===== src/rtl/seg7_scan.sv =====
// Eight-digit multiplexed 7-segment scanner with frame-synchronous double-buffered
// display data and optional leading-zero blanking. All outputs are registered.
module seg7_scan #(
  parameter int unsigned SCAN_DIV = 100000
) (
  input  logic        clk,
  input  logic        rst,
  input  logic [31:0] seg_data,
  input  logic        seg_we,
  input  logic [7:0]  dp_mask,
  input  logic        blank_lz,
  output logic [7:0]  an,
  output logic [6:0]  seg_out,
  output logic        dp,
  output logic        frame_done
);

  localparam int unsigned PW = (SCAN_DIV > 1) ? $clog2(SCAN_DIV) : 1;
  localparam logic [PW-1:0] PRESC_MAX = PW'(SCAN_DIV - 1);

  logic [PW-1:0] presc_q, presc_d;
  logic [2:0]    idx_q, idx_d;
  logic [31:0]   pend_q, pend_d;
  logic [31:0]   disp_q, disp_d;
  logic          pv_q, pv_d;
  logic [7:0]    an_q, an_d;
  logic [6:0]    seg_q, seg_d;
  logic          dp_q, dp_d;
  logic          fd_q, fd_d;

  logic          tc, boundary, blank;
  logic [3:0]    nib;
  logic [7:0]    zero_hi;

  function automatic logic [6:0] hex7(input logic [3:0] n);
    case (n)
      4'h0: hex7 = 7'h40;  4'h1: hex7 = 7'h79;  4'h2: hex7 = 7'h24;  4'h3: hex7 = 7'h30;
      4'h4: hex7 = 7'h19;  4'h5: hex7 = 7'h12;  4'h6: hex7 = 7'h02;  4'h7: hex7 = 7'h78;
      4'h8: hex7 = 7'h00;  4'h9: hex7 = 7'h10;  4'hA: hex7 = 7'h08;  4'hB: hex7 = 7'h03;
      4'hC: hex7 = 7'h46;  4'hD: hex7 = 7'h21;  4'hE: hex7 = 7'h06;  default: hex7 = 7'h0E;
    endcase
  endfunction

  // zero_hi[k]: nibble k and every nibble above it are zero
  always_comb begin
    zero_hi    = '0;
    zero_hi[7] = (disp_q[31:28] == 4'h0);
    for (int k = 6; k >= 0; k--)
      zero_hi[k] = zero_hi[k+1] && (disp_q[4*k +: 4] == 4'h0);
  end

  always_comb begin
    tc       = (presc_q == PRESC_MAX);
    boundary = tc && (idx_q == 3'd7);
    presc_d  = tc ? '0 : presc_q + PW'(1);
    idx_d    = tc ? idx_q + 3'd1 : idx_q;

    pend_d = seg_we ? seg_data : pend_q;
    disp_d = disp_q;
    pv_d   = seg_we ? 1'b1 : pv_q;
    // A write landing on the boundary goes straight to the display, nothing left pending
    if (boundary) begin
      pv_d = 1'b0;
      if (seg_we)    disp_d = seg_data;
      else if (pv_q) disp_d = pend_q;
    end

    nib   = disp_q[{idx_q, 2'b00} +: 4];
    blank = blank_lz && (idx_q != 3'd0) && zero_hi[idx_q];
    an_d  = ~(8'd1 << idx_q);
    seg_d = blank ? 7'h7F : hex7(nib);
    dp_d  = ~dp_mask[idx_q];
    fd_d  = boundary;
  end

  always_ff @(posedge clk) begin
    if (rst) begin
      presc_q <= '0;
      idx_q   <= '0;
      pend_q  <= '0;
      disp_q  <= '0;
      pv_q    <= 1'b0;
      an_q    <= 8'hFF;
      seg_q   <= 7'h7F;
      dp_q    <= 1'b1;
      fd_q    <= 1'b0;
    end else begin
      presc_q <= presc_d;
      idx_q   <= idx_d;
      pend_q  <= pend_d;
      disp_q  <= disp_d;
      pv_q    <= pv_d;
      an_q    <= an_d;
      seg_q   <= seg_d;
      dp_q    <= dp_d;
      fd_q    <= fd_d;
    end
  end

  assign an         = an_q;
  assign seg_out    = seg_q;
  assign dp         = dp_q;
  assign frame_done = fd_q;

endmodule


===== config.mk =====
export PLATFORM = asap7
export DESIGN_NAME = seg7_scan
export DESIGN_NICKNAME = d
export VERILOG_FILES = /design/src/rtl/seg7_scan.sv
export SDC_FILE = /design/constraint.sdc
export NUM_CORES = 1
export LEC_CHECK = 0
export ABC_AREA = 1
export BUFFER_PORTS_ARGS = -buffer_cell BUFx2_ASAP7_75t_R
export CAP_MARGIN = 20
export CORE_ASPECT_RATIO = 0.5
export CORE_UTILIZATION = 37
export CORNER = WC
export CTS_CLUSTER_SIZE = 24
export DETAILED_ROUTE_END_ITERATION = 8
export GPL_ROUTABILITY_DRIVEN = 0
export SLEW_MARGIN = 15
export SYNTH_ARGS = -nofsm -noshare
export SYNTH_HDL_FRONTEND = slang
export SYNTH_SLANG_ARGS = --single-unit

===== constraint.sdc =====
# times in ps, capacitances in fF
create_clock -name clk -period 464 [get_ports clk]
set_input_delay 0 -clock clk [delete_from_list [all_inputs] [get_ports clk]]
set_output_delay 0 -clock clk [all_outputs]
set_load 5 [all_outputs]

---- After elaboration in Yosys (flattened, before gate mapping) ----
Memory sizes are Yosys's and may differ from the RTL's. A register that Yosys moved wholly into a read port is not among the register bits.
Cells that the tools add are included.
storage, ports and cells
  register bits ........................... 95
  bits in read-only memories .............. 112
  input port bits ......................... 44
  output and inout bits ................... 17
  logic and storage cells ................. 48
  memories kept ........................... 1
memory list
  memory           words  bits a word  rd ports  clocked after Yosys merged registers in  wr ports  line  text
  (no name shown)  16     7            1         1                                        0         36    case (n)
cells by class
  add/sub/neg operators ................... 2
  $lt $le $gt $ge ......................... 1
  equality and inequality tests ........... 2
  shift operators ......................... 2
  mux-type cells .......................... 6
  bitwise operators ....................... 2
  reduce and logical (&&, ||, !) cells .... 24
operators with widths
  cell                   number
  $mux 32                2
  $logic_not 4->1        8
  $shiftx 32x6->4        1
  $add 17x1->17 const B  1
  $eq 17x17->1 const B   1
  $logic_and 1x1->1      10
  $not 8->8              1
  $shl 1x3->8 const A    1
  $bmux 1 s3             2
  $reduce_or 2->1        3
  $lt 3x4->1 const B     1
  $add 3x1->3 const B    1
  $eq 3x3->1 const B     1
  $reduce_bool 3->1      1
  $mux 1                 2
  $reduce_and 2->1       1
  $reduce_bool 2->1      1
  $not 1->1              1

---- Depth between registers and ports, before layout ----
Gate-level depths: netlist of run 1.
  depth after elaboration ................. 12
  mapped depth ............................ 12
  mapped depth without buffers ............ 10

---- Worst setup path after synthesis of run 1 ----
OpenSTA, ideal clock, no wires.
  path kind ............................... flip-flop to flip-flop
  start ................................... register idx_q[1]
  end ..................................... register seg_q[5] (netlist: seg_out[5])
  library setup time ...................... 30.0 ps
  arrival ................................. 392.6 ps
  data required time ...................... 434.0 ps
  setup slack ............................. 41.4 ps
  stages on the path, launching flop included .. 11
  clock period less this slack ............ 422.6 ps
  cell sequence ........................... DFFHQNx1 > INVx2 > BUFx6f > OAI21x1 > AOI21x1 > NOR2x2 > INVx1 > NAND2x2 > NAND2x1 > NAND2x1 > NAND2x2
between the ends
  word-level cells in the longest chain between the ends .. 4
RTL lines
  item                                                               line  text
  start, declared                                                    22    logic [2:0] idx_q, idx_d;
  start signal, assigned                                             89    idx_q <= idx_d;
  $bmux 1 s3 or $reduce_bool 3->1 (tied branches)                    69    blank = blank_lz && (idx_q != 3'd0) && zero_hi[idx_q];
  $mux 1 (not written as such) or $logic_and 1x1->1 (tied branches)  69
  $logic_and 1x1->1                                                  69
  $reduce_or 2->1 (no source line)                                   --
  end, declared                                                      27    logic [6:0] seg_q, seg_d;
Parallel ways exist; a longest one is shown, timed or not. The select of a mux whose other input is x is not followed.
A chain may end at the register's enable or synchronous reset.

---- Worst setup path after layout of run 1 ----
  start ................................... register idx_q[1]
  end ..................................... register dp_q (netlist: dp)
between the ends
  word-level cells in the longest chain between the ends .. 3
RTL lines
  item                          line  text
  $bmux 1 s3                    72    dp_d = ~dp_mask[idx_q];
  $mux 1 (not written as such)  72
  $not 1->1                     72
  end signal, assigned          95    dp_q <= dp_d;
  end, declared                 28    logic dp_q, dp_d;
Every way passes these cells. The select of a mux whose other input is x is not followed.

==> results of run 1 <==
layer usage:
layer | track usage [%] | up-vias | wire length [um]
M1 | - | 2394 | -
M2 | 17.2 | 2876 | 744
M3 | 10.2 | 202 | 586
M4 | 2.34 | 39 | 109
M5 | 1.61 | 0 | 38
M6 | 0 | 0 | 0
M7 | 0 | - | 0
final cells by class:
cell class / instances / share of cell area, %
Timing Repair Buffer: 165 / 12.8
Multi-Input combinational cell: 418 / 46.3
Sequential cell: 102 / 30.0
Clock buffer: 12 / 2.35
Tap cell: 78 / 2.29
Inverter: 119 / 5.63
Clock inverter: 4 / 0.603
power groups by stage:
| stage | clock, mW | sequential (mW) | combinational [mW] |
|---|---|---|---|
| 2_1_floorplan | 0 | 0.218 | 0.0327 |
| 3_3_place_gp | 0 | 0.218 | 0.0417 |
| 3_5_place_dp | 0 | 0.218 | 0.0419 |
| 4_1_cts | 0.160 | 0.211 | 0.0499 |
| 5_1_grt | 0.166 | 0.211 | 0.0525 |
| 6_report | 0.157 | 0.211 | 0.0494 |
through the flow:
stage | hold WS [ps] | cells
finish | 2.08 | 898
global route | 3.52 | 898
CTS | 0.829 | 895
detailed placement | 52.8 | 807
global placement | 52.0 | 807
floorplan | 30.6 | 673
placed cells by master, fill, tap and decap left out, types with 4 or more instances in the layout:
cell type,instances
BUFx2,146
INVx1,109
DFFHQNx1,101
NOR2x1,84
NAND2x1,72
AOI21x1,58
OAI21x1,50
NAND3x1,41
OA21x2,33
AND3x1,18
NAND2x2,11
BUFx3,10
AND2x2,9
BUFx8,9
NOR2x2,8
AO21x1,7
BUFx6f,6
INVx2,5
AOI22x1,5
NOR3x1,4
OR3x1,4
worst min-delay path, delay by kind of cell:
| family | cells | cell delay, ps |
|---|---|---|
| AOI/OAI and AO/OA | 1 | 29 |
| buffers and inverters | 2 | 49 |
| and+or+nand+nor | 2 | 28 |
final timing paths:
path                            cells after the start  slack, ps                 endpoint                    from
worst max register to register                      8         20            dp$_SDFF_PP1_   idx_q[1]$_SDFFE_PP0P_
worst max-delay path                                8         20            dp$_SDFF_PP1_   idx_q[1]$_SDFFE_PP0P_
worst min-delay path                                5          2  pend_q[28]$_SDFFE_PP0P_            seg_data[28]
worst min register to register                      1         77   presc_q[15]$_SDFF_PP0_  presc_q[15]$_SDFF_PP0_
timing repair:
action                     CTS  global route
hold endpoints to repair    36             0
hold buffers                70             0
setup endpoints to repair    2             5
gates resized for setup      0             1
setup buffers                2             3
cloned                       0             0
pin swaps                    0             0
state kept, by name, indices dropped and copies added (netlist names):
name and count:
disp_q 32, pend_q 32, presc_q 17, an 8, seg_out 7, idx_q 3
dp 1, frame_done 1, pv_q 1
cell usage after synthesis:
library cell,n
XOR2x2,3
NAND2x2,11
DFFHQNx1,102
AO21x1,7
AND2x2,9
AO22x1,2
AOI21x1,58
BUFx6f,4
AO221x1,2
BUFx3,5
OAI21x1,50
BUFx12f,4
INVx2,4
AND4x1,2
NAND3x2,2
NOR3x1,4
NOR2x2,8
INVx4,3
BUFx2,21
OR3x1,4
XNOR2x2,1
AND2x4,1
NAND2x1,72
INVx11,1
AND3x1,18
NAND3x1,41
INVx1,111
OA21x2,33
NOR2x1,84
OR4x1,1
AOI22x1,5
kinds of logic (layout without fill, tap and decap cells):
| group | count (synthesis) | in the layout | share of synthesized area [%] |
|---|---|---|---|
| AOI/OAI and AO/OA | 157 | 157 | 21.1 |
| xor gates and xnor gates | 4 | 4 | 0.757 |
| buffers and inverters | 153 | 300 | 10.8 |
| DFF | 102 | 102 | 35.1 |
| and+or+nand+nor | 257 | 257 | 32.3 |
==> results.txt, run 1 <==
Status = completed
Slew headroom = 36.7%
Largest net degree at the start of global routing = 65
Fin nets = 859
ANT cells = 0
Final critical-path required period = 444 ps
Cell mode on critical path = BUFx2
Initial Utilization = 37.7%
CTS tree = built
Pwr Density = 4210 mW/mm^2
CP max-delay cell = DFFHQNx1
Row cnt = 39
Antenna viol nets, final = 0
Vias per inst = 6.14
CP peak stage delay = 88 ps
Die height = 12.7 um
Flop pwr share = 50.5%
Final Hold Fails = 0
1st-pass router iterations = 2
Placed Area = 90.7 um^2
Multi-input gate area = 45.9 um^2
Lkg Pwr = 1200 nW
P_int = 0.313 mW
Post-Route Skew = 5.17 ps
Period utilization = 95.8%
GR Util All Layers = 6.36%
Sequential element share of the synthesized area = 35.1%
Worst-Skew Late Latency = 81 ps
Dominant cell type by area after synthesis = DFFHQNx1
Worst-path clk slew = 30 ps
Ranking of synthesized cells by area = DFFHQNx1 (35%), NOR2x1 (8.7%), AOI21x1 (8.0%)
Fmax = 2.25 GHz
Clock root buffer = BUFx8
RSZ-0062 raised after global routing = no
Yosys top cell area share = 35.1%
Average wire per standard cell = 1.65 um
Logic pwr share = 11.8%
Die X = 23.4 um
Post-detail-place hpwl = 1.12 mm
Fin Setup TNS = 0 ps
Iter 0 DRT Violations = 121
WP buf/inv = 4
First-pass GRT wire length = 2.49 mm
Finished Cell Area = 99.2 um^2
CP Cell Sequence = BUFx3, NOR2x2, BUFx2, AO22x1, AO221x1, BUFx2, AOI22x1, BUFx2
Critical path arrival = 507 ps
Die area = 297 um^2
Post-Syn Nets = 717
Sw Ratio = 24.6%
Share of layout cells above drive strength 1 = 31.7%
Unique masters post-synth = 31
Final setup margin = 19.6 ps
Pwr Total = 0.417 mW
DR vias = 5511
CP Capture Type = flop
GR Overflow Total = 0
Top delay family on crit path = buffers and inverters
CP max FO = 11
FILL cells = 1129
CP Class = flop to flop
Hold Path Class = input pin to flop
Vias in the first global route = 5229
Setup Slack @ Placement = -3.97 ps
Residual DRC = 0
Peak supply drop = 1.86 mV
Port Buffer Count = 60
Sequential Area = 29.8 um^2
Max cap viols = 0
Final Max Slew Viols = 0
Synthesized area = 84.8 um^2
Psw = 0.103 mW
Clock Power Share = 37.6%
CTS Buf Count = 9
Worst path required time = 527 ps
Core area = 225 um^2
Post-synthesis cell count = 673
Ys Warns = 1
IO Count = 61
Seq cells post-synth = 102
Syn avg cell area = 0.126 um^2
Clk buf depth = 2
Actual slew at the worst max-slew pin = 202 ps
Final Core Density = 44.1%
Area delta synth->final = 17.0%
Final setup vio count = 0
WL final = 1.48 mm
Clock sinks = 102
# H-tree levels = 3
Crit path launch type = flop
Power figures use the tool's default switching activity.
==> inputs of run 2 (changes only) <==
--- a/config.mk
+++ b/config.mk
@@ -11,6 +11,7 @@
 export CORE_ASPECT_RATIO = 0.5
 export CORE_UTILIZATION = 37
 export CORNER = WC
+export CTS_BUF_LIST = BUFx2_ASAP7_75t_R
 export CTS_CLUSTER_SIZE = 24
 export DETAILED_ROUTE_END_ITERATION = 8
 export GPL_ROUTABILITY_DRIVEN = 0
==> constraint.sdc (replaced) <==
# times in ps, capacitances in fF
create_clock -name clk -period 464 [get_ports clk]
set_input_delay 92.8 -clock clk [delete_from_list [all_inputs] [get_ports clk]]
set_output_delay 92.8 -clock clk [all_outputs]
set_load 5 [all_outputs]
==> run 2 against run 1 <==
Clock skew up 7.7 ps. Core utilization is 3.2 points lower. Die area unchanged. Register-to-register slack lost 7 ps. Critical path depth increased by 2.
==> results.txt, run 2 (same netlist as run 1, synthesis figures left out) <==
WL final = 1.46 mm (-1.6%)
WP buf/inv = 3 (-1)
Clk buf depth = 2 (unchanged)
Area delta synth->final = 8.50%
IO Count = 61 (unchanged)
Top Registers = disp_q: 32 flops, pend_q: 32 flops, presc_q: 17 flops
Period utilization = 97.3% (+1.5 points)
Final Non-Filler Cells = 824 (-8.2%)
Fmax = 2.22 GHz (-1.5%)
Die X = 23.4 um (unchanged)
# H-tree levels = 3 (unchanged)
First-pass GRT wire length = 2.41 mm (-3.0%)
Core area = 225 um^2 (unchanged)
Average wire per standard cell = 1.77 um (+7.2%)
Critical path origin = idx_q[0]$_SDFFE_PP0P_
Largest net degree at the start of global routing = 43 (-34%)
Min-delay src = seg_data[9]
Actual slew at the worst max-slew pin = 206 ps (+3.19 ps)
Vias per inst = 6.31 (+2.8%)
CTS tree = built
Sequential Area = 29.8 um^2 (unchanged)
Antenna viol nets, final = 0 (unchanged)
Worst-path clk slew = 80 ps (+50 ps)
Most frequent cells in the layout = INVx1 (109), DFFHQNx1 (101), NOR2x1 (84), BUFx2 (84), NAND2x1 (72)
Top delay family on crit path = compound AO/OA/AOI/OAI gates
Row cnt = 39 (unchanged)
CP Class = flop to flop
Initial Utilization = 37.7% (unchanged)
Final critical-path required period = 451 ps (+6.96 ps)
Max cap viols = 0 (unchanged)
Final Max Slew Viols = 0 (unchanged)
Fin nets = 786 (-8.5%)
CP Cell Sequence = BUFx3, INVx11, NOR2x2, AOI22x1, AOI21x1, NOR2x2, INVx4, AOI21x1, AOI21x1, NAND2x2
Worst path required time = 552 ps (+26 ps)
Post-Route Skew = 12.9 ps (+7.68 ps)
Lkg Pwr = 1090 nW (-9.2%)
Post-detail-place hpwl = 1.13 mm (+0.62%)
Status = completed
Die height = 12.7 um (unchanged)
Placed Cells = 805 (-0.25%)
Pwr Density = 3720 mW/mm^2 (-12%)
Critical path arrival = 540 ps (+33 ps)
Slew headroom = 35.8% (-1.0 points)
Pwr Total = 0.343 mW (-18%)
Final setup vio count = 0 (unchanged)
Die area = 297 um^2 (unchanged)
1st-pass router iterations = 2 (unchanged)
Residual DRC = 0 (unchanged)
CP Capture Type = flop
Hold Path Class = input pin to flop
DR vias = 5199 (-5.7%)
CP max-delay cell = DFFHQNx2
Worst-Skew Late Latency = 113 ps (+32 ps)
Peak supply drop = 1.42 mV (-24%)
Clock root buffer = BUFx2
GR Overflow Total = 0 (unchanged)
CTS Buf Count = 9 (unchanged)
Cell mode on critical path = AOI21x1
FILL cells = 1107 (-1.9%)
Clock sinks = 102 (unchanged)
ANT cells = 0 (unchanged)
Crit path launch type = flop
Leading cell type in the layout, fill and taps excluded = INVx1
Vias in the first global route = 4997 (-4.4%)
Share of layout cells above drive strength 1 = 24.9% (-6.8 points)
Iter 0 DRT Violations = 147 (+21%)
Final Hold Fails = 0 (unchanged)
Multi-input gate area = 45.9 um^2 (unchanged)
CP max FO = 16 (+5)
Port Buffer Count = 60 (unchanged)
CP peak stage delay = 113 ps (+26 ps)
GR Util All Layers = 6.20% (-0.16 points)
Post-CTS Hold Buffers = 0 (-100%)
R2r startpoint = idx_q[0]$_SDFFE_PP0P_
run 2: area by class of cell:
type / instances / share of cell area (%)
Clock inverter: 5 / 0.476
Clock buffer: 10 / 0.793
Timing Repair Buffer: 92 / 7.94
Sequential cell: 102 / 32.4
Tap cell: 78 / 2.47
Inverter: 119 / 6.07
Multi-Input combinational cell: 418 / 49.9
run 2: worst paths after layout:
check | endpoint | slack (ps) | cells past startpoint
worst max-delay path | seg_out[3]$_SDFF_PP1_ | 13 | 10
worst min register to register | presc_q[15]$_SDFF_PP0_ | 76 | 1
worst min-delay path | pend_q[9]$_SDFFE_PP0P_ | 18 | 4
worst max register to register | seg_out[3]$_SDFF_PP1_ | 13 | 10
run 2: metrics by stage:
stage / util (%) / setup TNS [ps] / cell area (um^2) / setup slack (ps) / hold slack (ps)
global placement: 40.3 / 0 / 90.4 / 19.2 / 77.3
finish: 40.9 / 0 / 92.0 / 12.7 / 18.2
CTS: 40.8 / 0 / 91.6 / 3.52 / 11.1
detailed placement: 40.3 / 0 / 90.4 / 10.3 / 78.4
global route: 40.9 / -0.637 / 92.0 / -0.637 / 3.73
floorplan: - / 0 / 84.8 / 41.4 / 75.5
run 2: timing repair:
| item | in CTS | in global routing |
|---|---|---|
| pin swaps | 0 | 3 |
| resized for setup | 1 | 4 |
| setup endpoints to repair | 4 | 9 |
| setup buffers | 0 | 4 |
run 2: power breakdown:
part | total (mW) | internal [mW] | switching (mW)
logic | 0.0412 | 0.0153 | 0.0251
registers | 0.210 | 0.208 | 0.00161
clock network | 0.0913 | 0.0220 | 0.0693
total | 0.343 | 0.245 | 0.0960
run 2: worst register-to-register path: stages, from the launching register on:
cell      delay (ps)
DFFHQNx2         113
BUFx3             49
INVx11            25
NOR2x2            39
AOI22x1           34
AOI21x1           28
NOR2x2            35
INVx4             28
AOI21x1           31
AOI21x1           26
NAND2x2           21
run 2: routing by layer:
| layer | wire [um] | GRT usage [%] | share of wire (%) | vias to the layer above |
|---|---|---|---|---|
| M1 | - | - | - | 2247 |
| M2 | 739 | 16.6 | 51 | 2740 |
| M3 | 586 | 10.1 | 40 | 171 |
| M4 | 95 | 2.41 | 6.5 | 41 |
| M5 | 34 | 1.47 | 2.3 | 0 |
| M6 | 0 | 0 | 0 | 0 |
| M7 | 0 | 0 | 0 | - |
==> inputs of run 3 (changes only) <==
--- a/config.mk
+++ b/config.mk
@@ -15,6 +15,7 @@
 export CTS_CLUSTER_SIZE = 24
 export DETAILED_ROUTE_END_ITERATION = 8
 export GPL_ROUTABILITY_DRIVEN = 0
+export RECOVER_POWER = 100
 export SLEW_MARGIN = 15
 export SYNTH_ARGS = -nofsm -noshare
 export SYNTH_HDL_FRONTEND = slang
==> run 3 against run 2 <==
Total power about the same. Combinational power hardly changed. Global-route usage did not move. Largest power group unchanged. Critical endpoint unchanged. Sequential share of layout area about the same.
==> results.txt, run 3 (same netlist as run 1, synthesis figures left out) <==
Status = completed
CP Cell Sequence = BUFx3, INVx11, NOR2x2, AOI22x1, AOI21x1, NOR2x2, INVx4, AOI21x1, AOI21x1, NAND2x2
Worst-Skew Late Latency = 113 ps (about the same)
Die area = 297 um^2 (unchanged)
GR Util All Layers = 6.20% (unchanged)
Die X = 23.4 um (unchanged)
CP max FO = 16 (unchanged)
Final setup vio count = 0 (unchanged)
Slew headroom = 35.7% (about the same)
Most frequent cells in the layout = INVx1 (109), DFFHQNx1 (101), BUFx2 (88)
Hold_ws = 18.2 ps (+0.0114 ps)
CP Capture Type = flop
Setup Slack @ Placement = 10.3 ps (unchanged)
Post-CTS Hold Buffers = 0 (unchanged)
Post-detail-place hpwl = 1.13 mm (unchanged)
Initial Utilization = 37.7% (unchanged)
Top sig layer = M5
Logic pwr share = 12.0% (about the same)
1st-pass router iterations = 2 (unchanged)
Final Hold Fails = 0 (unchanged)
Vias per inst = 6.32 (about the same)
Pwr Total = 0.343 mW (about the same)
Pwr Density = 3730 mW/mm^2 (about the same)
Final Core Density = 40.9% (about the same)
WP buf/inv = 3 (unchanged)
Leading cell type in the layout, fill and taps excluded = INVx1
CP Class = flop to flop
Period utilization = 97.2% (about the same)
Sw Ratio = 28.1% (about the same)
Clk buf depth = 2 (unchanged)
Clock root buffer = BUFx2
Psw = 0.0961 mW (about the same)
Worst path required time = 553 ps (about the same)
WL final = 1.46 mm (+0.21%)
CP max-delay cell = DFFHQNx2
Final Max Slew Viols = 0 (unchanged)
Share of layout cells above drive strength 1 = 24.9% (unchanged)
FILL cells = 1107 (unchanged)
Max cap viols = 0 (unchanged)
Port Buffer Count = 60 (unchanged)
Average wire per standard cell = 1.77 um (+0.21%)
Clock sinks = 102 (unchanged)
IO Count = 61 (unchanged)
Top delay family on crit path = compound AO/OA/AOI/OAI gates
ANT cells = 0 (unchanged)
Peak supply drop = 1.42 mV (about the same)
Actual slew at the worst max-slew pin = 206 ps (+0.0200 ps)
Final critical-path required period = 451 ps (-0.205 ps)
Fin nets = 786 (unchanged)
Final setup margin = 12.9 ps (+0.205 ps)
CTS tree = built
First-pass GRT wire length = 2.41 mm (unchanged)
DR vias = 5204 (+0.096%)
P_int = 0.245 mW (about the same)
Row cnt = 39 (unchanged)
Lkg Pwr = 1080 nW (-0.35%)
Area delta synth->final = 8.39% (about the same)
Routed M2 length = 740 um (+0.14%)
Crit path launch type = flop
Clock Power Share = 26.7% (about the same)
Critical path arrival = 540 ps (about the same)
CP peak stage delay = 113 ps (about the same)
Fmax = 2.22 GHz (about the same)
M4 Wirelength = 94 um (-1.1%)
Die height = 12.7 um (unchanged)
Worst-path clk slew = 80 ps (about the same)
Vias in the first global route = 4997 (unchanged)
Hold Path Class = input pin to flop
Post-Route Skew = 12.8 ps (-0.0205 ps)
Largest net degree at the start of global routing = 43 (unchanged)
Flop pwr share = 61.3% (about the same)
Core area = 225 um^2 (unchanged)
Iter 0 DRT Violations = 138 (-6.1%)
Cell mode on critical path = AOI21x1
Antenna viol nets, final = 0 (unchanged)
GR Overflow Total = 0 (unchanged)
# H-tree levels = 3 (unchanged)
M3 routed WL = 588 um (+0.34%)
Residual DRC = 0 (unchanged)
CTS Buf Count = 9 (unchanged)
Top Registers = disp_q: 32 flops, pend_q: 32 flops, presc_q: 17 flops
[run 3: cell type report]
| cell class | count | area (um^2) | area share (%) |
|---|---|---|---|
| Clock buffer | 10 | 0.729 | 0.793 |
| Clock inverter | 5 | 0.437 | 0.476 |
| Inverter | 119 | 5.58 | 6.08 |
| Multi-Input combinational cell | 418 | 45.9 | 49.9 |
| Sequential cell | 102 | 29.8 | 32.4 |
| Tap cell | 78 | 2.27 | 2.48 |
| Timing Repair Buffer | 92 | 7.22 | 7.85 |
[run 3: final timing paths]
check                         startpoint                     end  slack, ps  cells after the start
setup / recovery   idx_q[0]$_SDFFE_PP0P_   seg_out[3]$_SDFF_PP1_         13                     10
hold / removal               seg_data[9]  pend_q[9]$_SDFFE_PP0P_         18                      4
setup reg to reg   idx_q[0]$_SDFFE_PP0P_   seg_out[3]$_SDFF_PP1_         13                     10
hold reg to reg   presc_q[15]$_SDFF_PP0_  presc_q[15]$_SDFF_PP0_         76                      1
[run 3: routing by layer]
metal	GRT usage [%]	vias up
M7	0	-
M6	0	0
M5	1.47	0
M4	2.41	41
M3	10.1	169
M2	16.6	2747
M1	-	2247
[run 3: timing repair]
action | 4_1_cts | 5_1_grt
setup buffers | 0 | 4
pin swaps | 0 | 3
cloned | 0 | 0
resized for setup | 1 | 4
endpoints found under the setup margin | 4 | 9
hold endpoints to repair | 0 | 0
[run 3: worst reg2reg max path, delay by kind of cell (launching register included)]
kind                   cells  stage delay, ps
DFF                        1             113
buffers and inverters      3             102
AOI/OAI and AO/OA          4             119
and+or+nand+nor            3              95
[run 3: through the flow]
step,TNS (ps),cell area (um^2),cells
4_1_cts,0,91.6,820
6_report,0,91.9,824
3_3_place_gp,0,90.4,805
2_1_floorplan,0,84.8,673
5_1_grt,-0.637,91.9,824
3_5_place_dp,0,90.4,805
[run 3: power by group through the flow]
stage,Clock (mW),Sequential (mW),Combinational (mW)
CTS,0.0943,0.210,0.0417
finish,0.0914,0.210,0.0411
global route,0.101,0.211,0.0436
detailed placement,0,0.218,0.0416
floorplan,0,0.218,0.0327
global placement,0,0.218,0.0414
